The PDK used here is ASAP7 with modified .lib files: the timing, capacitance and power values were changed, while the .lef, .gds and wire RC files are unchanged. All results below are for the modified .lib, and differ from what the original PDK gives.

$ cat src/rtl/prio_arb_enc_if.sv
// prio_arb_enc_if -- request/result bus for the priority arbiter encoder.
//   Input side : req (N-bit request vector), mode (0 fixed, 1 round-robin),
//                in_vld / in_rdy handshake.
//   Output side: idx (winning index), hit (any request set),
//                out_vld / out_rdy handshake.
//   slave  : view used by the encoder itself.
//   master : view used by whatever drives requests and consumes results.
interface prio_arb_enc_if #(
  parameter int N = 16,
  parameter int W = $clog2(N)
);
  logic [N-1:0] req;
  logic         mode;
  logic         in_vld;
  logic         in_rdy;
  logic [W-1:0] idx;
  logic         hit;
  logic         out_vld;
  logic         out_rdy;

  modport slave (
    input  req, mode, in_vld, out_rdy,
    output in_rdy, idx, hit, out_vld
  );

  modport master (
    output req, mode, in_vld, out_rdy,
    input  in_rdy, idx, hit, out_vld
  );
endinterface

$ cat src/rtl/prio_arb_enc.sv
// prio_arb_enc -- one-cycle priority / round-robin arbiter and index encoder.
//   clk      : single clock, rising edge.
//   rst      : synchronous, active-high reset.
//   bus      : prio_arb_enc_if.slave
//              req/mode/in_vld in, in_rdy out (= !out_vld | out_rdy),
//              idx/hit/out_vld out, out_rdy in.
//   miss_cnt : (only with PRIO_ARB_ENC_STATS_EN defined) saturating 16-bit
//              count of accepted all-zero request vectors.
// mode 0 picks the highest set bit; mode 1 searches upward from the bit after
// the last round-robin winner, wrapping back to that winner.
// Optional feature macro: PRIO_ARB_ENC_STATS_EN.
module prio_arb_enc #(
  parameter int N = 16,
  parameter int W = $clog2(N)
) (
  input  logic         clk,
  input  logic         rst,
  prio_arb_enc_if.slave bus
`ifdef PRIO_ARB_ENC_STATS_EN
  ,
  output logic [15:0]  miss_cnt
`endif
);

  logic         accept;
  logic         take;
  logic         any_req;
  logic [W-1:0] fp_idx;
  logic [W-1:0] rr_idx;
  logic         rr_found;
  logic [W-1:0] win_idx;

  logic [W-1:0] ptr;
  logic [W-1:0] idx_p1;
  logic         hit_p1;
  logic         vld_p1;

  assign bus.in_rdy = !vld_p1 | bus.out_rdy;
  assign accept     = bus.in_vld & bus.in_rdy;
  assign take       = vld_p1 & bus.out_rdy;

  // ---- stage p0: combinational decode of the presented request vector ----
  always_comb begin
    any_req = |bus.req;

    // Later (higher) set bits overwrite earlier ones, leaving the highest.
    fp_idx = '0;
    for (int i = 0; i < N; i++) begin
      if (bus.req[i]) fp_idx = W'(i);
    end

    // Offsets 1..N from ptr: offset N lands on ptr itself, so a lone request
    // on the last winner is still granted.
    rr_idx   = '0;
    rr_found = 1'b0;
    for (int k = 1; k <= N; k++) begin
      if (!rr_found && bus.req[(int'(ptr) + k) % N]) begin
        rr_found = 1'b1;
        rr_idx   = W'((int'(ptr) + k) % N);
      end
    end

    // Both searches yield 0 when req is empty, giving the idx = 0 miss result.
    win_idx = bus.mode ? rr_idx : fp_idx;
  end

  // ---- stage p1: single output register and round-robin pointer ----
  always_ff @(posedge clk) begin
    if (rst) begin
      vld_p1 <= 1'b0;
      hit_p1 <= 1'b0;
      idx_p1 <= '0;
      ptr    <= W'(N - 1);
    end else if (accept) begin
      vld_p1 <= 1'b1;
      hit_p1 <= any_req;
      idx_p1 <= win_idx;
      if (bus.mode && any_req) ptr <= win_idx;
    end else if (take) begin
      vld_p1 <= 1'b0;
    end
  end

  assign bus.idx     = idx_p1;
  assign bus.hit     = hit_p1;
  assign bus.out_vld = vld_p1;

`ifdef PRIO_ARB_ENC_STATS_EN
  function automatic logic [15:0] sat_inc16(input logic [15:0] v);
    return (v == 16'hFFFF) ? v : v + 16'd1;
  endfunction

  always_ff @(posedge clk) begin
    if (rst) begin
      miss_cnt <= '0;
    end else if (accept && !any_req) begin
      miss_cnt <= sat_inc16(miss_cnt);
    end
  end
`endif

endmodule

$ cat src/flat_wrapper.sv
// flat-port wrapper written by rule: the top's interface ports become plain ports
module prio_arb_enc_flat 
#(
  parameter int N = 16,
  parameter int W = $clog2(N)
)
  (clk, rst, bus_req, bus_mode, bus_in_vld, bus_out_rdy, bus_in_rdy, bus_idx, bus_hit, bus_out_vld);
  prio_arb_enc_if #(.N(N), .W(W)) bus_i ();
  input  logic clk;
  input  logic rst;
  input wire logic [$bits(bus_i.req)-1:0] bus_req;
  input wire logic [$bits(bus_i.mode)-1:0] bus_mode;
  input wire logic [$bits(bus_i.in_vld)-1:0] bus_in_vld;
  input wire logic [$bits(bus_i.out_rdy)-1:0] bus_out_rdy;
  output wire logic [$bits(bus_i.in_rdy)-1:0] bus_in_rdy;
  output wire logic [$bits(bus_i.idx)-1:0] bus_idx;
  output wire logic [$bits(bus_i.hit)-1:0] bus_hit;
  output wire logic [$bits(bus_i.out_vld)-1:0] bus_out_vld;
  assign bus_i.req = bus_req;
  assign bus_i.mode = bus_mode;
  assign bus_i.in_vld = bus_in_vld;
  assign bus_i.out_rdy = bus_out_rdy;
  assign bus_in_rdy = bus_i.in_rdy;
  assign bus_idx = bus_i.idx;
  assign bus_hit = bus_i.hit;
  assign bus_out_vld = bus_i.out_vld;
  prio_arb_enc #(.N(N), .W(W)) u_core (.clk(clk), .rst(rst), .bus(bus_i));
endmodule
$ cat config.mk
export PLATFORM = asap7
export DESIGN_NAME = prio_arb_enc_flat
export DESIGN_NICKNAME = d
export VERILOG_FILES = /design/src/rtl/prio_arb_enc_if.sv /design/src/rtl/prio_arb_enc.sv /design/src/flat_wrapper.sv
export SDC_FILE = /design/constraint.sdc
export NUM_CORES = 1
export LEC_CHECK = 0
export BUFFER_PORTS_ARGS = -buffer_cell BUFx2_ASAP7_75t_R
export CORE_MARGIN = 1.5
export CORE_UTILIZATION = 40
export CORNER = TC
export DETAILED_ROUTE_END_ITERATION = 16
export GPL_TIMING_DRIVEN = 1
export PLACE_DENSITY_LB_ADDON = 0.1
export SLEW_MARGIN = 30
export SYNTH_ARGS = -nofsm -noshare
export SYNTH_HDL_FRONTEND = slang
export SYNTH_SLANG_ARGS = --single-unit
export TC_NLDM_LIB_FILES = /design/modified/asap7sc7p5t_AO_RVT_TT_nldm_211120.lib /design/modified/asap7sc7p5t_INVBUF_RVT_TT_nldm_220122.lib /design/modified/asap7sc7p5t_OA_RVT_TT_nldm_211120.lib /design/modified/asap7sc7p5t_SIMPLE_RVT_TT_nldm_211120.lib /design/modified/asap7sc7p5t_SEQ_RVT_TT_nldm_220123.lib
$ cat constraint.sdc
# times in ps, capacitances in fF
create_clock -name clk -period 493 [get_ports clk]
set_input_delay 73.95 -clock clk [delete_from_list [all_inputs] [get_ports clk]]
set_output_delay 73.95 -clock clk [all_outputs]
set_load 2 [all_outputs]
$ cat asap7_excerpts/config.mk
# From asap7/config.mk (excerpt)
# The design's config.mk overrides what is set with ?=.
export DONT_USE_CELLS          = *x1p*_ASAP7* *xp*_ASAP7*
export DONT_USE_CELLS          += SDF* ICG*
export PLACE_DENSITY ?= 0.60
export MIN_ROUTING_LAYER       ?= M2
export MIN_CLK_ROUTING_LAYER   ?= M4
export MAX_ROUTING_LAYER       ?= M7
$ cat asap7_excerpts/tech.lef
# From asap7/lef/asap7_tech_1x_201209.lef (excerpt)
LAYER M2
  TYPE ROUTING ;
  DIRECTION HORIZONTAL ;
  WIDTH 0.018 ;
  PITCH 0.045 0.036 ;
END M2
LAYER M3
  TYPE ROUTING ;
  DIRECTION VERTICAL ;
  PITCH 0.036 ;
  WIDTH 0.018 ;
END M3
LAYER M4
  TYPE ROUTING ;
  DIRECTION HORIZONTAL ;
  PITCH 0.048 ;
  WIDTH 0.024 ;
END M4
LAYER M5
  TYPE ROUTING ;
  DIRECTION VERTICAL ;
  PITCH 0.048 ;
  WIDTH 0.024 ;
END M5
LAYER M6
  TYPE ROUTING ;
  DIRECTION HORIZONTAL ;
  PITCH 0.064 ;
  WIDTH 0.032 ;
END M6
LAYER M7
  TYPE ROUTING ;
  DIRECTION VERTICAL ;
  PITCH 0.064 ;
  WIDTH 0.032 ;
  TYPE ROUTING ;
  DIRECTION VERTICAL ;
END M7
# From asap7/lef/asap7sc7p5t_28_R_1x_220121a.lef (excerpt)
SITE asap7sc7p5t
  CLASS CORE ;
  SIZE 0.054 BY 0.270 ;
END asap7sc7p5t
$ cat asap7_excerpts/setRC.tcl
# From asap7/setRC.tcl (excerpt)
# Resistance in kohm and capacitance in fF, per um of wire. Final timing uses extracted values instead.
set_layer_rc -layer M2 -resistance 4.62311E-02 -capacitance 1.84542E-01
set_layer_rc -layer M3 -resistance 3.63251E-02 -capacitance 1.53955E-01
set_layer_rc -layer M4 -resistance 2.03083E-02 -capacitance 1.89434E-01
set_layer_rc -layer M5 -resistance 1.93005E-02 -capacitance 1.71593E-01
set_layer_rc -layer M6 -resistance 1.18619E-02 -capacitance 1.76146E-01
set_layer_rc -layer M7 -resistance 1.25311E-02 -capacitance 1.47030E-01
set_wire_rc -signal -resistance 3.23151E-02 -capacitance 1.73323E-01
set_wire_rc -clock -resistance 5.13971E-02 -capacitance 1.44549E-01
$ cat asap7_excerpts/modified/cells.lib
/* Modified .lib (not the original ASAP7 values) */
/* An excerpt, not the whole library; the values are the modified ones that the flow read. It holds,
   for a selection of cell families, the type with the most total area after synthesis (run 1). Some
   cells of the worst setup path after synthesis (run 1) are included. Some of that path's arcs have
   their delay table, with only the index points near the path's slews and loads. Of an arc's
   conditions, only those that set its delay on the path are kept. The other tables are samples, cut
   to their first index points. All files have the units and conditions of the first. Everything
   else is left out. */
/* /design/modified/asap7sc7p5t_AO_RVT_TT_nldm_211120.lib (modified) */
library (asap7sc7p5t_AO_RVT_TT_nldm_211120) {
  delay_model : table_lookup;
  capacitive_load_unit (1,ff);
  leakage_power_unit : "1pW";
  time_unit : "1ps";
  voltage_unit : "1V";
  input_threshold_pct_fall : 50;
  input_threshold_pct_rise : 50;
  nom_voltage : 0.7;
  output_threshold_pct_fall : 50;
  output_threshold_pct_rise : 50;
  slew_lower_threshold_pct_fall : 10;
  slew_lower_threshold_pct_rise : 10;
  slew_upper_threshold_pct_fall : 90;
  slew_upper_threshold_pct_rise : 90;
  lu_table_template (delay_template_7x7_x1) {
    variable_1 : input_net_transition;
    variable_2 : total_output_net_capacitance;
  }
  cell (AO21x1_ASAP7_75t_R) {
    area : 0.08748;
    leakage_power () {
      value : 121.333;
    }
    pin (Y) {
      direction : output;
      function : "(A1 * A2) + (B)";
      max_capacitance : 46.08;
      timing () {
        related_pin : "A2";
        timing_sense : positive_unate;
        timing_type : combinational;
        cell_rise (delay_template_7x7_x1) {
          index_1 ("5, 10");
          index_2 ("0.72, 1.44, 2.88");
          values ( \
            "13.107, 15.682, 20.3641", \
            "14.2968, 16.8666, 21.5517" \
          );
        }
      }
    }
    pin (A1) {
      direction : input;
      capacitance : 0.717272;
    }
    pin (A2) {
      direction : input;
      capacitance : 0.735326;
    }
    pin (B) {
      direction : input;
      capacitance : 0.736251;
    }
  }
}
/* /design/modified/asap7sc7p5t_INVBUF_RVT_TT_nldm_220122.lib (modified) */
library (asap7sc7p5t_INVBUF_RVT_TT_nldm_211120) {
  lu_table_template (delay_template_7x7_x1) {
    variable_1 : input_net_transition;
    variable_2 : total_output_net_capacitance;
  }
  cell (BUFx12f_ASAP7_75t_R) {
    area : 0.26244;
    leakage_power () {
      value : 491.127;
    }
    pin (Y) {
      direction : output;
      function : "A";
      max_capacitance : 368.64;
    }
    pin (A) {
      direction : input;
      capacitance : 2.6006;
    }
  }
  cell (BUFx2_ASAP7_75t_R) {
    area : 0.0729;
    pin (Y) {
      direction : output;
      function : "A";
      max_capacitance : 92.16;
      timing () {
        related_pin : "A";
        timing_sense : positive_unate;
        timing_type : combinational;
        cell_fall (delay_template_7x7_x1) {
          index_1 ("5, 10");
          index_2 ("5.76, 11.52, 23.04");
          values ( \
            "24.3703, 33.1774, 50.3173", \
            "25.9242, 34.7318, 51.903" \
          );
        }
      }
    }
    pin (A) {
      direction : input;
      capacitance : 0.59305;
    }
  }
  cell (INVx1_ASAP7_75t_R) {
    area : 0.04374;
    leakage_power () {
      value : 25.5794;
    }
    pin (Y) {
      direction : output;
      function : "!A";
      max_capacitance : 46.08;
      timing () {
        related_pin : "A";
        timing_sense : negative_unate;
        timing_type : combinational;
        cell_rise (delay_template_7x7_x1) {
          index_1 ("5, 10");
          index_2 ("0.72, 1.44");
          values ( \
            "5.87108, 8.36506", \
            "7.39446, 9.87351" \
          );
        }
      }
    }
    pin (A) {
      direction : input;
      capacitance : 0.923693;
    }
  }
}
/* /design/modified/asap7sc7p5t_OA_RVT_TT_nldm_211120.lib (modified) */
library (asap7sc7p5t_OA_RVT_TT_nldm_211120) {
  lu_table_template (delay_template_7x7_x1) {
    variable_1 : input_net_transition;
    variable_2 : total_output_net_capacitance;
  }
  power_lut_template (power_template_7x7_x1) {
    variable_1 : input_transition_time;
    variable_2 : total_output_net_capacitance;
  }
  cell (OA211x2_ASAP7_75t_R) {
    area : 0.11664;
    leakage_power () {
      value : 125.172;
    }
    pin (Y) {
      direction : output;
      function : "(A1 * B * C) + (A2 * B * C)";
      max_capacitance : 92.16;
      timing () {
        related_pin : "B";
        timing_sense : positive_unate;
        timing_type : combinational;
        when : "(A1 * !A2 * C)";
        cell_rise (delay_template_7x7_x1) {
          index_1 ("10, 20");
          index_2 ("1.44, 2.88");
          values ( \
            "32.3835, 37.1468", \
            "35.1341, 39.8951" \
          );
        }
      }
      internal_power () {
        related_pin : "C";
        when : "(!A1 * A2 * B)";
        rise_power (power_template_7x7_x1) {
          index_1 ("5, 10, 20");
          index_2 ("1.44, 2.88");
          values ( \
            "0.135014, 0.139449", \
            "0.1336, 0.138134", \
            "0.132592, 0.136779" \
          );
        }
      }
    }
    pin (A1) {
      direction : input;
      capacitance : 0.678448;
    }
    pin (A2) {
      direction : input;
      capacitance : 0.718502;
    }
    pin (B) {
      direction : input;
      capacitance : 0.547399;
    }
    pin (C) {
      direction : input;
      capacitance : 0.562191;
    }
  }
}
/* /design/modified/asap7sc7p5t_SIMPLE_RVT_TT_nldm_211120.lib (modified) */
library (asap7sc7p5t_SIMPLE_RVT_TT_nldm_211120) {
  lu_table_template (delay_template_7x7_x1) {
    variable_1 : input_net_transition;
    variable_2 : total_output_net_capacitance;
  }
  power_lut_template (power_template_7x7_x1) {
    variable_1 : input_transition_time;
    variable_2 : total_output_net_capacitance;
  }
  cell (AND2x2_ASAP7_75t_R) {
    area : 0.08748;
    leakage_power () {
      value : 130.314;
    }
    pin (Y) {
      direction : output;
      function : "(A * B)";
      max_capacitance : 92.16;
    }
    pin (A) {
      direction : input;
      capacitance : 0.686323;
    }
    pin (B) {
      direction : input;
      capacitance : 0.747377;
    }
  }
  cell (AND4x1_ASAP7_75t_R) {
    area : 0.10206;
    pin (Y) {
      direction : output;
      function : "(A * B * C * D)";
      max_capacitance : 46.08;
      timing () {
        related_pin : "C";
        timing_sense : positive_unate;
        timing_type : combinational;
        cell_rise (delay_template_7x7_x1) {
          index_1 ("10, 20");
          index_2 ("0.72, 1.44, 2.88");
          values ( \
            "32.2594, 36.699, 44.169", \
            "34.211, 38.6479, 46.1105" \
          );
        }
      }
    }
    pin (A) {
      direction : input;
      capacitance : 0.84436;
    }
    pin (B) {
      direction : input;
      capacitance : 0.78458;
    }
    pin (C) {
      direction : input;
      capacitance : 0.780012;
    }
    pin (D) {
      direction : input;
      capacitance : 0.806246;
    }
  }
  cell (NAND2x1_ASAP7_75t_R) {
    area : 0.08748;
    leakage_power () {
      value : 79.3749;
    }
    pin (Y) {
      direction : output;
      function : "(!A) + (!B)";
      max_capacitance : 46.08;
      timing () {
        related_pin : "B";
        timing_sense : negative_unate;
        timing_type : combinational;
        cell_rise (delay_template_7x7_x1) {
          index_1 ("20, 40");
          index_2 ("0.72, 1.44, 2.88");
          values ( \
            "9.84822, 12.4171, 16.7621", \
            "13.1542, 16.6591, 22.1158" \
          );
        }
      }
    }
    pin (A) {
      direction : input;
      capacitance : 1.02979;
    }
    pin (B) {
      direction : input;
      capacitance : 1.02994;
    }
  }
  cell (NOR2x1_ASAP7_75t_R) {
    area : 0.08748;
    leakage_power () {
      value : 74.6771;
    }
    pin (Y) {
      direction : output;
      function : "(!A * !B)";
      max_capacitance : 46.08;
      timing () {
        related_pin : "A";
        timing_sense : negative_unate;
        timing_type : combinational;
        cell_rise (delay_template_7x7_x1) {
          index_1 ("5, 10");
          index_2 ("0.72, 1.44");
          values ( \
            "6.55228, 8.53302", \
            "7.6138, 9.61018" \
          );
        }
      }
    }
    pin (A) {
      direction : input;
      capacitance : 1.16158;
    }
    pin (B) {
      direction : input;
      capacitance : 1.17993;
    }
  }
  cell (OR3x1_ASAP7_75t_R) {
    area : 0.08748;
    leakage_power () {
      value : 69.1505;
    }
    pin (Y) {
      direction : output;
      function : "(A) + (B) + (C)";
      max_capacitance : 46.08;
      timing () {
        related_pin : "B";
        timing_sense : positive_unate;
        timing_type : combinational;
        cell_rise (delay_template_7x7_x1) {
          index_1 ("10, 20");
          index_2 ("0.72, 1.44");
          values ( \
            "12.1399, 14.5334", \
            "14.5052, 16.9153" \
          );
        }
      }
      internal_power () {
        related_pin : "C";
        rise_power (power_template_7x7_x1) {
          index_1 ("5, 10, 20");
          index_2 ("0.72, 1.44");
          values ( \
            "0.0994964, 0.103659", \
            "0.0958279, 0.0999134", \
            "0.0920096, 0.0952041" \
          );
        }
      }
    }
    pin (A) {
      direction : input;
      capacitance : 0.68615;
    }
    pin (B) {
      direction : input;
      capacitance : 0.641552;
    }
    pin (C) {
      direction : input;
      capacitance : 0.641884;
    }
  }
  cell (XNOR2x2_ASAP7_75t_R) {
    area : 0.16038;
    leakage_power () {
      value : 177.403;
    }
    pin (Y) {
      direction : output;
      function : "(A * B) + (!A * !B)";
      max_capacitance : 92.16;
      timing () {
        related_pin : "A";
        timing_sense : positive_unate;
        timing_type : combinational;
        when : "B";
        cell_rise (delay_template_7x7_x1) {
          index_1 ("5, 10, 20");
          index_2 ("1.44, 2.88");
          values ( \
            "24.3551, 28.4654", \
            "25.6392, 29.7489", \
            "28.1395, 32.2357" \
          );
        }
      }
    }
    pin (A) {
      direction : input;
      capacitance : 1.45898;
    }
    pin (B) {
      direction : input;
      capacitance : 1.41052;
    }
  }
}
/* /design/modified/asap7sc7p5t_SEQ_RVT_TT_nldm_220123.lib (modified) */
library (asap7sc7p5t_SEQ_RVT_TT_nldm_220123) {
  lu_table_template (delay_template_7x7) {
    variable_1 : input_net_transition;
    variable_2 : total_output_net_capacitance;
  }
  power_lut_template (passive_power_template_7x1) {
    variable_1 : input_transition_time;
  }
  cell (DFFHQNx1_ASAP7_75t_R) {
    area : 0.2916;
    leakage_power () {
      value : 211.358;
    }
    pin (QN) {
      direction : output;
      function : "IQN";
      max_capacitance : 46.08;
      timing () {
        related_pin : "CLK";
        timing_sense : non_unate;
        timing_type : rising_edge;
        cell_rise (delay_template_7x7) {
          index_1 ("5, 10, 20");
          index_2 ("0.72, 1.44, 2.88");
          values ( \
            "28.6002, 31.5727, 36.4139", \
            "29.6529, 32.6287, 37.471", \
            "31.6405, 34.6171, 39.4588" \
          );
        }
      }
    }
    pin (CLK) {
      direction : input;
      capacitance : 0.702609;
      internal_power () {
        when : "(!D * !QN)";
        fall_power (passive_power_template_7x1) {
          index_1 ("5, 10");
          values ( \
            "0.436116, 0.433508" \
          );
        }
      }
    }
    pin (D) {
      direction : input;
      capacitance : 0.827057;
    }
    ff (IQN,IQNN) {
      clocked_on : "CLK";
      next_state : "!D";
    }
  }
}
The following results are with the modified .lib, not the original.
Yosys cells after proc, flatten, opt, wreduce, memory -nomap -nowiden
Cells that the tools add are included.
W data, S select, Z words.
Storage, ports and cells
  bits in registers: 10
  bits in latches: 0
  RAM bits: 0
  memory bits (read-only): 0
  output and inout bits: 7
  memories: 0
Cells by class
  add/sub/neg operators: 16
  multiply operators: 0
  div/mod/pow operators: 0
  order comparisons: 16
  eq/ne operators: 0
  shifts and indexed selects: 0
  mux-type cells: 97
  bitwise operators: 19
  reductions and logical operators: 51
Operators by type and width (number)
  $mux W4: 31
  $lt A5 B6 Y1 const B: 16
  $bmux W1 S4: 16
  $reduce_or A4 Y1: 16
  $mux W1: 50
  $add A4 B4 Y4 const B: 8
  $add A4 B3 Y4 const B: 4
  $and A1 B1 Y1 const A: 16
  $logic_and A1 B1 Y1: 16
  $logic_not A1 Y1: 16
  $reduce_or A16 Y1: 1
  $add A4 B1 Y4 const B: 2
  $add A4 B2 Y4 const B: 2
  $and A1 B1 Y1: 2
  $reduce_and A2 Y1: 1
  $reduce_bool A2 Y1: 1
  $or A1 B1 Y1: 1

Depth between registers and ports, before layout
Gate-level depths: netlist (run 1).
  depth in word-level cells: 53
  mapped depth: 15
  mapped depth without buffers: 11

Least setup slack after synthesis (run 1)
No wires, ideal clock.
  path type: input to register
  from: in bus_req[9]
  to: reg u_core.idx_p1[0], in the netlist u_core.bus.idx[0]
  data arrival time: 435.6 ps
  data required time: 480.6 ps
  slack: 45.0 ps
  stages on the path: 13
  path buffers: 2
  path through: BUFx2 -> NAND2x1 -> OA211x2 -> OR3x1 -> AO21x1 -> AND4x1 -> BUFx3 -> AND5x2 -> AND3x2 -> OR5x1 -> OA22x2 -> AND3x1 -> OA21x2
On the way
  cells in the longest elaborated chain, start to end: 50
  elaborated cells on any way between the ends: 117
  classes of those cells: 87 x mux; 30 x reduce/logical
RTL lines
  start, declared: RTL line flat_wrapper.sv:11  | input wire logic [$bits(bus_i.req)-1:0] bus_req;
  $bmux W1 S4: RTL line prio_arb_enc.sv:57  | if (!rr_found && bus.req[(int'(ptr) + k) % N]) begin
  $mux W1 (implied by the code) (2 in a row): RTL line prio_arb_enc.sv:57
  $mux W1: RTL line prio_arb_enc.sv:57
  $logic_not A1 Y1: RTL line prio_arb_enc.sv:57
  $logic_and A1 B1 Y1: RTL line prio_arb_enc.sv:57
  $mux W1: RTL line prio_arb_enc.sv:57
  $logic_not A1 Y1: RTL line prio_arb_enc.sv:57
  $logic_and A1 B1 Y1: RTL line prio_arb_enc.sv:57
  [... 33 more ...]
  $mux W1: RTL line prio_arb_enc.sv:57
  $logic_not A1 Y1: RTL line prio_arb_enc.sv:57
  $logic_and A1 B1 Y1: RTL line prio_arb_enc.sv:57
  $mux W1: RTL line prio_arb_enc.sv:57
  $logic_not A1 Y1: RTL line prio_arb_enc.sv:57
  $logic_and A1 B1 Y1: RTL line prio_arb_enc.sv:57
  $mux W4: RTL line prio_arb_enc.sv:57
  $mux W4 (*): RTL line prio_arb_enc.sv:64  | win_idx = bus.mode ? rr_idx : fp_idx;
  end signal, assigned: RTL line prio_arb_enc.sv:77  | idx_p1 <= win_idx;
  end, declared: RTL line prio_arb_enc.sv:34  | logic [W-1:0] idx_p1;
Mark *: on every way between the ends. The rest lies on a longest branch, timed or not. The select of a mux whose other input is x is not followed.
A chain may end at the register's enable or synchronous reset.

Final worst setup path (run 1)
  from: reg u_core.ptr[1]
  to: reg u_core.idx_p1[0], in the netlist u_core.bus.idx[0]
On the way
  cells in the longest elaborated chain, start to end: 51
  elaborated cells on any way between the ends: 126
  classes of those cells: 16 x add/sub; 80 x mux; 30 x reduce/logical
RTL lines
  start, declared: RTL line prio_arb_enc.sv:33  | logic [W-1:0] ptr;
  start signal, assigned: RTL line prio_arb_enc.sv:73  | ptr <= W'(N - 1);
  start signal, assigned: RTL line prio_arb_enc.sv:78  | if (bus.mode && any_req) ptr <= win_idx;
  $add A4 B1 Y4: RTL line prio_arb_enc.sv:57
  $bmux W1 S4: RTL line prio_arb_enc.sv:57
  $mux W1 (implied by the code) (2 in a row): RTL line prio_arb_enc.sv:57
  $mux W1: RTL line prio_arb_enc.sv:57
  $logic_not A1 Y1: RTL line prio_arb_enc.sv:57
  $logic_and A1 B1 Y1: RTL line prio_arb_enc.sv:57
  $mux W1: RTL line prio_arb_enc.sv:57
  $logic_not A1 Y1: RTL line prio_arb_enc.sv:57
  [... 34 more ...]
  $mux W1: RTL line prio_arb_enc.sv:57
  $logic_not A1 Y1: RTL line prio_arb_enc.sv:57
  $logic_and A1 B1 Y1: RTL line prio_arb_enc.sv:57
  $mux W1: RTL line prio_arb_enc.sv:57
  $logic_not A1 Y1: RTL line prio_arb_enc.sv:57
  $logic_and A1 B1 Y1: RTL line prio_arb_enc.sv:57
  $mux W4 (*): RTL line prio_arb_enc.sv:57
  $mux W4 (*): RTL line prio_arb_enc.sv:64
Marked as above.

Cells and area after synthesis (run 1), for the excerpt's cell types
Instances and area
  OR3x1: number 38, area 3.324 µm²
  DFFHQNx1: number 10, area 2.916 µm²
  OA211x2: number 25, area 2.916 µm²
  NAND2x1: number 32, area 2.799 µm²
  AND2x2: number 26, area 2.274 µm²
  AO21x1: number 25, area 2.187 µm²
  XNOR2x2: number 13, area 2.085 µm²
  INVx1: number 35, area 1.531 µm²
  NOR2x1: number 12, area 1.050 µm²
  BUFx12f: number 3, area 0.787 µm²
  AND4x1: number 7, area 0.714 µm²
  BUFx2: number 8, area 0.583 µm²
  types not in the excerpt (33): number 162, area 20.018 µm²
  all cells: number 396, area 43.186 µm²

Cell delays on the worst setup path before layout (run 1)
No wires, ideal clock.
Launch
  path type: input to register
  input arrival: 74.0 ps
Arc by arc
  BUFx2: timing arc A -> Y, transitions fall -> fall, input slew 0.0 ps, output load 6.30 fF, cell delay 23.6 ps, arrival at the output 97.6 ps
  NAND2x1: timing arc B -> Y, transitions fall -> rise, input slew 23.1 ps, output load 1.34 fF, cell delay 12.7 ps, arrival at the output 110.3 ps
  OA211x2: timing arc B -> Y, transitions rise -> rise, input slew 14.5 ps, output load 1.89 fF, cell delay 35.1 ps, arrival at the output 145.4 ps
  OR3x1: timing arc B -> Y, transitions rise -> rise, input slew 18.8 ps, output load 0.74 fF, cell delay 14.3 ps, arrival at the output 159.7 ps
  AO21x1: timing arc A2 -> Y, transitions rise -> rise, input slew 8.1 ps, output load 2.36 fF, cell delay 19.4 ps, arrival at the output 179.1 ps
  AND4x1: timing arc C -> Y, transitions rise -> rise, input slew 19.2 ps, output load 0.70 fF, cell delay 33.9 ps, arrival at the output 213.0 ps
  BUFx3: timing arc A -> Y, transitions rise -> rise, input slew 15.5 ps, output load 8.28 fF, cell delay 26.3 ps, arrival at the output 239.3 ps
  AND5x2: timing arc E -> Y, transitions rise -> rise, input slew 25.7 ps, output load 5.44 fF, cell delay 56.5 ps, arrival at the output 295.9 ps
  AND3x2: timing arc B -> Y, transitions rise -> rise, input slew 37.4 ps, output load 2.72 fF, cell delay 41.7 ps, arrival at the output 337.6 ps
  OR5x1: timing arc C -> Y, transitions rise -> rise, input slew 22.0 ps, output load 0.81 fF, cell delay 19.1 ps, arrival at the output 356.6 ps
  OA22x2: timing arc A2 -> Y, transitions rise -> rise, input slew 9.6 ps, output load 1.39 fF, cell delay 26.3 ps, arrival at the output 382.9 ps
  AND3x1: timing arc B -> Y, transitions rise -> rise, input slew 13.8 ps, output load 0.76 fF, cell delay 26.9 ps, arrival at the output 409.9 ps
  OA21x2: timing arc A1 -> Y, transitions rise -> rise, input slew 14.2 ps, output load 0.83 fF, cell delay 25.8 ps, arrival at the output 435.6 ps
At the end point
  data arrival time: 435.6 ps
  data required time: 480.6 ps
  slack: 45.0 ps

The following results are with the modified .lib, not the original.
==> results of run 1 <==
## where the power goes
group	switching [mW]	total (mW)	leakage, nW	internal [mW]
clock	0.0107	0.0150	0.123	0.00431
combinational	0.218	0.341	29.0	0.123
sequential	0.00512	0.0269	2.05	0.0218
total	0.234	0.383	31.2	0.150
## registers in the layout (all words and copies together) (netlist names)
signal              flops
u_core.bus.out_vld      1
u_core.ptr              4
u_core.bus.hit          1
u_core.bus.idx          4
## per-stage QoR
| step | instances | power, mW | cell area (µm²) | util (%) | hold slack (ps) |
|---|---|---|---|---|---|
| after global placement | 491 | 0.368 | 46.1 | 43.4 | 47.2 |
| after global routing | 494 | 0.398 | 46.3 | 43.6 | 50.4 |
| after CTS | 494 | 0.382 | 46.3 | 43.6 | 48.1 |
| after detailed placement | 491 | 0.367 | 46.1 | 43.4 | 48.1 |
| after floorplan | 396 | 0.329 | 43.2 | - | 46.0 |
| final | 494 | 0.383 | 46.3 | 43.6 | 48.0 |
## synthesized netlist by cell type (all sizes together) (7+ instances only)
cell type	count	share of area, %
AND2	27	5.6
AND3	18	3.7
AND4	7	1.7
AO21	26	5.3
AO22	11	3.4
AO32	7	1.9
AOI22	7	2.4
BUF	23	6.2
DFFHQN	10	6.8
INV	37	3.8
NAND2	32	6.5
NAND3	11	4.1
NOR2	12	2.4
OA21	20	4.7
OA211	25	6.8
OAI21	7	1.9
OR2	11	2.2
OR3	38	7.7
OR4	9	2.1
XNOR2	15	5.6
## critical path, delay by kind of cell, from the launching register on
| kind | cells | cell delay, ps |
|---|---|---|
| compound gates | 5 | 164 |
| buf+inv | 1 | 37 |
| simple gates | 6 | 190 |
| flops | 1 | 50 |
## cells by family (layout without fill, tap and decap cells)
kind of cell              count (synthesis)  in the layout  share of synthesized area [%]
xor gates and xnor gates                 17             17                           6.38
and+or+nand+nor                         177            177                           40.0
buffers and inverters                    60             82                           10.1
DFF                                      10             10                           6.75
AOI/OAI and AO/OA                       132            132                           36.8
## worst max-delay path by stage
stage,from,to,slack (ps),depth (start not counted)
after floorplan,bus_req[9],u_core.bus.idx[0]$_SDFFE_PP0P_,45,13
after global placement,u_core.ptr[1]$_SDFFE_PP1P_,u_core.bus.idx[0]$_SDFFE_PP0P_,38,12
after detailed placement,u_core.ptr[1]$_SDFFE_PP1P_,u_core.bus.idx[0]$_SDFFE_PP0P_,35,12
after CTS,u_core.ptr[1]$_SDFFE_PP1P_,u_core.bus.idx[0]$_SDFFE_PP0P_,37,12
after global routing,u_core.ptr[1]$_SDFFE_PP1P_,u_core.bus.idx[0]$_SDFFE_PP0P_,23,12
final,u_core.ptr[1]$_SDFFE_PP1P_,u_core.bus.idx[0]$_SDFFE_PP0P_,24,12
## metal layers
metal	share of wire (%)	vias to the layer above	global-route usage (%)
M1	-	1516	-
M5	1.1	0	0.749
M3	51	218	15.9
M2	41	2183	18.0
M4	7.0	17	1.15
M7	0	-	0
M6	0	0	0
## layout make-up
type	count	area, µm²	area share (%)
Clock buffer	3	0.219	0.472
Tap cell	76	2.22	4.78
Sequential cell	10	2.92	6.29
Multi-Input combinational cell	326	35.9	77.5
Timing Repair Buffer	42	3.40	7.33
Inverter	37	1.66	3.59
==> results.ini, run 1 <==
[status]
run_status=finished, final reports clean

[synthesis]
synthCells=396
netlist_area_um2=43.2
synth_cell_types=45
synth.yosys.seq_area_share_pct=6.75
synthesis.area_per_instance_um2=0.109
postSynthNetCount=417
synth_warnings=1
top_flip_flop_cell_by_instance_count_after_synthesis=DFFHQNx1
async_reset_ff_share_pct=0
ys_ff_latch=10

[timing]
max_slew.worst_pin.slew_ps=87.4
finalClockSkew_ps=2.33
period_share_pct=95.0
post_layout_min_period_ps=469
timing.fmax_ghz=2.13
timing.final.max_slew_violations=0
report.final.setup_viol=0
setup_repair_after_global_routing_missed_its_margin=false
timing.max_slew.rel_slack_pct=72.7
hold_viol=0
finalSetupTns_ps=0
final_critical_path_setup_slack_ps=24.4

[worst_setup_path]
critical-path-max-stage-delay_ps=52
cp_slowest_cell=AND5x2
setup.worst_path.end_class=register
setup.reg_to_reg.worst_slack_ps=24
timing.critical_path.cells=BUFx10 > NAND2x1 > OA211x2 > OR3x1 > AO21x1 > OA21x2 > AND5x2 > AND3x2 > OR5x1 > OA22x2 > AND3x1 > OA21x2
crit_path_frequent_cell=OA21x2
crit_required_ps=526
worst-path-max-fanout=47
crit-reg2reg-launch=u_core.ptr[1]$_SDFFE_PP1P_
timing.reg2reg.worst_path_depth=12
crit_path_start_kind=register
critPathKind=reg -> reg
worst_ep_arrival_time_ps=501
worst_r2r_endpoint=u_core.bus.idx[0]$_SDFFE_PP0P_

[clock_network]
cts_num_sinks=10
postCtsSetupBuffers=0
cts_root_buf=BUFx2
numCtsBuffers=3
clock_latency_on_the_worst_skew_pair_ps=38
cts.repair.resized=0
htree_num_levels=1
max-clock-path-buffers=2
tritoncts=done
clk_pin_slew_worst_paths_ps=23
cts_hold_buf=0

[routing]
routed_wl_um=1160
routed-wl-m4_um=81
m2_wl_um=478
post_drt_via_cell_ratio=7.96
detail-route-antenna-nets=0
sum_of_m3_wire_segment_lengths_after_detailed_routing_um=590
dr.first_iter.drc_count=77
first_pass_iters=3
vias=3934
drt-wirelength-per-cell_um=2.35
post-route-drc-count=0

[power_and_ir_drop]
leakagePower_nw=31.2
vdd_drop_max_uv=2720
power_density_nw_per_um2=8270

[floorplan]
num_io_pins=28
die_area_um2=179
die_w_um=13.4
start_util_pct=40.6
placement_rows=38
y_dimension_of_the_die_um=13.4
core-area_um2=106

[placed_design]
dp.final_hpwl_um=1000
pre_cts_ws_ps=34.6
buffer_ports.inserted=27
routabilityCongestion=0.587

[hold_path]
worst_case_hold_path_end_point=u_core.bus.idx[3]$_SDFFE_PP0P_
hold_class=reg -> reg
worstHoldStart=u_core.bus.idx[3]$_SDFFE_PP0P_
holdPathStages=2

[layout]
layout_common_cells=38 x OR3x1, 35 x INVx1, 32 x NAND2x1
final_nets=441
antenna-diode-count=0
synthToLayoutAreaGrowth_pct=7.29
filler_cell_count=605
drive_above_1_share_pct=37.8
mostFrequentLayoutCell=OR3x1

[global_routing]
globalRoute.totalOverflow=0
grt_start_max_net_pins=48
grt_pass1_vias=3370
grt_util_all_layers_pct=7.50
global_route_wire_length_before_repair_um=1740

[job]
drv.max_cap_violation_count=0

No activity file was read; power rests on OpenSTA's default activity.
==> run 2: changes to the inputs <==
- clock period: 493 -> 410 ps (I/O delays scaled with it)
The following results are with the modified .lib, not the original.
==> run 2 against run 1 <==
Sequential share of layout area shrank 1.2 points. The flow now finishes with violations (setup timing). Flip-flop and latch count unchanged. Register-to-register slack got worse by 48 ps. Final area grew 25%. Critical path type unchanged. Largest power group unchanged. Routed wire length increased by 11%.
==> results.ini, run 2 (same netlist as run 1, synthesis figures left out) <==
[timing]
finalClockSkew_ps=2.56
timing.fmax_ghz=2.31
hold_worst_slack_ps=48.7
period_share_pct=106
report.final.setup_viol=7
hold_viol=0
max_slew.worst_pin.slew_ps=63.2
setup_repair_after_global_routing_missed_its_margin=true
timing.final.max_slew_violations=0
post_layout_min_period_ps=434
final_critical_path_setup_slack_ps=-23.7
finalSetupTns_ps=-87.1
timing.max_slew.rel_slack_pct=80.3

[worst_setup_path]
timing.critical_path.from=u_core.ptr[1]$_SDFFE_PP1P_
setup.reg_to_reg.worst_slack_ps=-24
crit-reg2reg-launch=u_core.ptr[1]$_SDFFE_PP1P_
crit_path_start_kind=register
timing.reg2reg.worst_path_depth=12
crit_required_ps=440
critPathKind=reg -> reg
worst_r2r_endpoint=u_core.bus.idx[0]$_SDFFE_PP0P_
setup.worst_path.end_class=register
worst-path-max-fanout=28
worst_ep_arrival_time_ps=463

[routing]
routed_wl_um=1300
drt-wirelength-per-cell_um=2.11
routed-wl-m4_um=94
post-route-drc-count=0
vias=4404
dr.first_iter.drc_count=66
detail-route-antenna-nets=0
m2_wl_um=512
first_pass_iters=3
sum_of_m3_wire_segment_lengths_after_detailed_routing_um=670
post_drt_via_cell_ratio=7.16

[layout]
filler_cell_count=646
stdcell_area_um2=58.1
layoutNonFillerInstCount=615
seq_area_um2=2.95
multi_input_area_um2=36.2
synthToLayoutAreaGrowth_pct=34.6
final_nets=562
antenna-diode-count=0
finish.utilization_pct=54.6
layout_common_cells=121 x BUFx3, 37 x OR3x1, 34 x INVx1
drive_above_1_share_pct=52.9
mostFrequentLayoutCell=BUFx3

[clock_network]
numCtsBuffers=3
max-clock-path-buffers=2
clk_pin_slew_worst_paths_ps=22
clock_latency_on_the_worst_skew_pair_ps=38
htree_num_levels=1
tritoncts=done
cts_root_buf=BUFx2
cts_num_sinks=10

[power_and_ir_drop]
clock_power_share_pct=3.1
vdd_drop_max_uv=4170
power_density_nw_per_um2=9730
total_power_mw=0.565
switching_share_pct=55.2
leakagePower_nw=43.4
power_share_of_the_sequential_group_pct=5.6
power.switching_mw=0.312
internal_power_mw=0.253
proportion_of_power_drawn_by_combinational_gates_pct=91.3

[floorplan]
num_io_pins=28
die_w_um=13.4
placement_rows=38
core-area_um2=106
start_util_pct=40.6
die_area_um2=179
y_dimension_of_the_die_um=13.4

[hold_path]
holdPathStages=2
worst_case_hold_path_end_point=u_core.bus.out_vld$_SDFFE_PP0P_
hold_class=in -> reg
worstHoldStart=rst

[global_routing]
grt_pass1_vias=3955
grt_util_all_layers_pct=8.64
grt_start_max_net_pins=29
global_route_wire_length_before_repair_um=2010
globalRoute.totalOverflow=0

[placed_design]
dp.final_hpwl_um=1140
routabilityCongestion=0.592
pre_cts_ws_ps=-28.5
instance_area_at_placement_um2=56.1
post-place-cells=599
buffer_ports.inserted=27

[job]
drv.max_cap_violation_count=0

[status]
failed_checks=setup timing
run_status=finished with violations

==> run 2: cell count changes in the layout (fill, tap and decap cells not counted), moves of 2 or more <==
cell	before	now
BUFx3	14	121
DFFHQNx1	10	8
DFFHQNx2	0	2
BUFx6f	0	14
==> run 2: power groups by stage <==
stage / registers, mW / clock network [mW] / logic, mW
3_5_place_dp: 0.0324 / 0 / 0.500
2_1_floorplan: 0.0292 / 0 / 0.367
3_3_place_gp: 0.0322 / 0 / 0.499
6_report: 0.0316 / 0.0173 / 0.516
5_1_grt: 0.0319 / 0.0185 / 0.537
4_1_cts: 0.0317 / 0.0173 / 0.513
==> run 2: cell type report <==
cell class	instances	area share, %
clock buffers	3	0.376
inverters	37	2.89
multi-input cells	326	62.3
flip-flops and latches	10	5.07
well taps	76	3.81
repair buffers	163	25.6
==> run 2: timing repair <==
| item | in CTS | in global routing |
|---|---|---|
| endpoints found under the setup margin | 7 | 7 |
| resized for setup | 12 | 1 |
| hold buffers | 0 | 0 |
| pin swaps | 6 | 1 |
| setup buffers | 12 | 1 |
| cloned | 0 | 0 |
==> run 2: worst max-delay path by stage <==
stage                                          end  slack, ps  cells past startpoint
floorplan           u_core.bus.idx[0]$_SDFFE_PP0P_        -23                     13
global placement    u_core.bus.idx[0]$_SDFFE_PP0P_        -23                     12
detailed placement  u_core.bus.idx[0]$_SDFFE_PP0P_        -28                     12
CTS                 u_core.bus.idx[0]$_SDFFE_PP0P_        -17                     12
global route        u_core.bus.idx[0]$_SDFFE_PP0P_        -29                     12
finish              u_core.bus.idx[0]$_SDFFE_PP0P_        -24                     12
==> run 2: critical path, stage by stage, from the launching register on <==
cell	delay [ps]
DFFHQNx2	54
BUFx12f	28
NAND2x1	16
OA211x2	36
OR3x1	23
AND3x1	33
OR2x2	22
AND5x2	58
AND3x2	42
OR5x1	19
OA22x2	28
AND3x1	28
OA21x2	27
==> run 2: layer usage <==
layer	vias up	track usage [%]	part of all wire, %
M1	1756	-	-
M2	2414	19.8	40
M3	216	19.0	52
M4	18	1.32	7.3
M5	0	0.930	1.4
M6	0	0	0
M7	-	0	0
==> run 3: changes to the inputs <==
==> constraint.sdc (replaced) <==
# times in ps, capacitances in fF
create_clock -name clk -period 410 [get_ports clk]
set_input_delay 20.5 -clock clk [delete_from_list [all_inputs] [get_ports clk]]
set_output_delay 20.5 -clock clk [all_outputs]
set_load 2 [all_outputs]
The following results are with the modified .lib, not the original.
==> run 3 against run 2 <==
The flow still finishes with violations (setup timing). Clock skew rose by 1.5 ps. Die area did not move. Worst hold slack got worse by 45 ps. Combinational power rose by 1%. Clock-buffer cell count rose by 1. Critical path depth did not move. First-iteration DRC count rose by 17%. Sequential share of layout area rose by 0.12 points. Cell count fell by 2.3%. Largest cell class unchanged.
==> results.ini, run 3 (same netlist as run 1, synthesis figures left out) <==
[hold_path]
holdPathStages=2
hold_class=in -> reg

[timing]
final_critical_path_setup_slack_ps=-21.9
finalClockSkew_ps=4.02
hold_viol=0
timing.final.max_slew_violations=0
period_share_pct=105
timing.fmax_ghz=2.32
post_layout_min_period_ps=432
timing.max_slew.rel_slack_pct=80.4
setup_repair_after_global_routing_missed_its_margin=true
max_slew.worst_pin.slew_ps=62.7
report.final.setup_viol=6

[job]
drv.max_cap_violation_count=0

[clock_network]
cts_num_sinks=10
cts_root_buf=BUFx2
clk_pin_slew_worst_paths_ps=27
clock_latency_on_the_worst_skew_pair_ps=40
numCtsBuffers=3
max-clock-path-buffers=2
htree_num_levels=1
tritoncts=done

[power_and_ir_drop]
power.switching_mw=0.316
power_density_nw_per_um2=10100
proportion_of_power_drawn_by_combinational_gates_pct=90.0
power_share_of_the_sequential_group_pct=5.4
vdd_drop_max_uv=3960
leakagePower_nw=42.9
switching_share_pct=54.5
internal_power_mw=0.264
clock_power_share_pct=4.6

[floorplan]
y_dimension_of_the_die_um=13.4
core-area_um2=106
die_area_um2=179
num_io_pins=28
placement_rows=38
start_util_pct=40.6
die_w_um=13.4

[worst_setup_path]
setup.worst_path.end_class=register
setup.reg_to_reg.worst_slack_ps=-22
critPathKind=reg -> reg
worst_ep_arrival_time_ps=468
crit_required_ps=446
crit_path_start_kind=register
timing.critical_path.from=u_core.ptr[1]$_SDFFE_PP1P_
worst-path-max-fanout=20
crit_end=u_core.bus.idx[0]$_SDFFE_PP0P_
timing.reg2reg.worst_path_depth=12
crit-reg2reg-launch=u_core.ptr[1]$_SDFFE_PP1P_
worst_r2r_endpoint=u_core.bus.idx[0]$_SDFFE_PP0P_

[layout]
drive_above_1_share_pct=51.8
antenna-diode-count=0
layoutNonFillerInstCount=601
layout_common_cells=102 x BUFx3, 37 x OR3x1, 35 x INVx1
mostFrequentLayoutCell=BUFx3
final_nets=547
synthToLayoutAreaGrowth_pct=32.2

[global_routing]
grt_util_all_layers_pct=8.27
grt_start_max_net_pins=21
grt_pass1_vias=3850
globalRoute.totalOverflow=0
global_route_wire_length_before_repair_um=1940

[routing]
dr.first_iter.drc_count=77
detail-route-antenna-nets=0
vias=4287
post-route-drc-count=0
first_pass_iters=4
sum_of_m3_wire_segment_lengths_after_detailed_routing_um=638
routed_wl_um=1240
highest_layer=M5
routed-wl-m4_um=82
post_drt_via_cell_ratio=7.13
m2_wl_um=503
drt-wirelength-per-cell_um=2.05

[placed_design]
buffer_ports.inserted=27
post-place-cells=587
routabilityCongestion=0.571
pre_cts_ws_ps=-24.6
dp.final_hpwl_um=1090

[status]
run_status=finished with violations
failed_checks=setup timing

[run 3: cell types whose count changed in the layout (fill, tap and decap cells not counted), sizes merged]
cell	previous run	this run
BUF	166	152
[run 3: per-stage QoR]
step | power (mW) | utilization [%] | TNS, ps | hold WS (ps) | cell area [µm²]
2_1_floorplan | 0.397 | - | -65.6 | 27.7 | 43.5
3_3_place_gp | 0.534 | 52.1 | -90.5 | 47.5 | 55.4
3_5_place_dp | 0.536 | 52.1 | -111 | 48.2 | 55.4
4_1_cts | 0.575 | 53.4 | -70.9 | 2.56 | 56.8
5_1_grt | 0.602 | 53.7 | -142 | 2.85 | 57.1
6_report | 0.579 | 53.7 | -92.0 | 3.61 | 57.1
[run 3: critical path, stage by stage, from the launching register on]
cell and delay [ps]:
DFFHQNx2 45, BUFx6f 27, NAND2x1 19, XNOR2x2 49
OR3x1 33, AND3x1 27, OR2x2 20, AND5x2 40
AND3x4 40, OR5x1 38, OA22x2 33, AND3x1 21
OA21x2 27
[run 3: how the worst min path moves through the flow]
stage / start / to
floorplan: bus_in_vld / u_core.bus.out_vld$_SDFFE_PP0P_
global placement: u_core.bus.idx[3]$_SDFFE_PP0P_ / u_core.bus.idx[3]$_SDFFE_PP0P_
detailed placement: u_core.bus.idx[3]$_SDFFE_PP0P_ / u_core.bus.idx[3]$_SDFFE_PP0P_
CTS: rst / u_core.bus.out_vld$_SDFFE_PP0P_
global route: rst / u_core.bus.out_vld$_SDFFE_PP0P_
finish: rst / u_core.bus.out_vld$_SDFFE_PP0P_
[run 3: final cells by class]
class	instances	area, µm²
clock buffer	4	0.423
fill	619	49.3
inverter	37	1.66
multi-input combinational	326	36.1
sequential	10	2.96
tap	76	2.22
timing repair buffer	148	13.7
[run 3: layer usage]
layer | up-vias | track usage [%]
M7 | - | 0
M3 | 206 | 17.9
M2 | 2340 | 19.7
M5 | 0 | 0.839
M1 | 1728 | -
M6 | 0 | 0
M4 | 13 | 0.949
[run 3: timing repair]
| item | 4_1_cts | 5_1_grt |
|---|---|---|
| pin swaps | 12 | 6 |
| setup endpoints to repair | 7 | 7 |
| gates resized for setup | 9 | 3 |
| setup buffers | 8 | 2 |
| hold buffers | 0 | 0 |
[run 3: power by group through the flow]
stage | clock [mW] | combinational (mW) | sequential (mW)
floorplan | 0 | 0.368 | 0.0292
global placement | 0 | 0.502 | 0.0326
detailed placement | 0 | 0.503 | 0.0328
CTS | 0.0271 | 0.517 | 0.0311
global route | 0.0277 | 0.543 | 0.0315
finish | 0.0268 | 0.521 | 0.0311
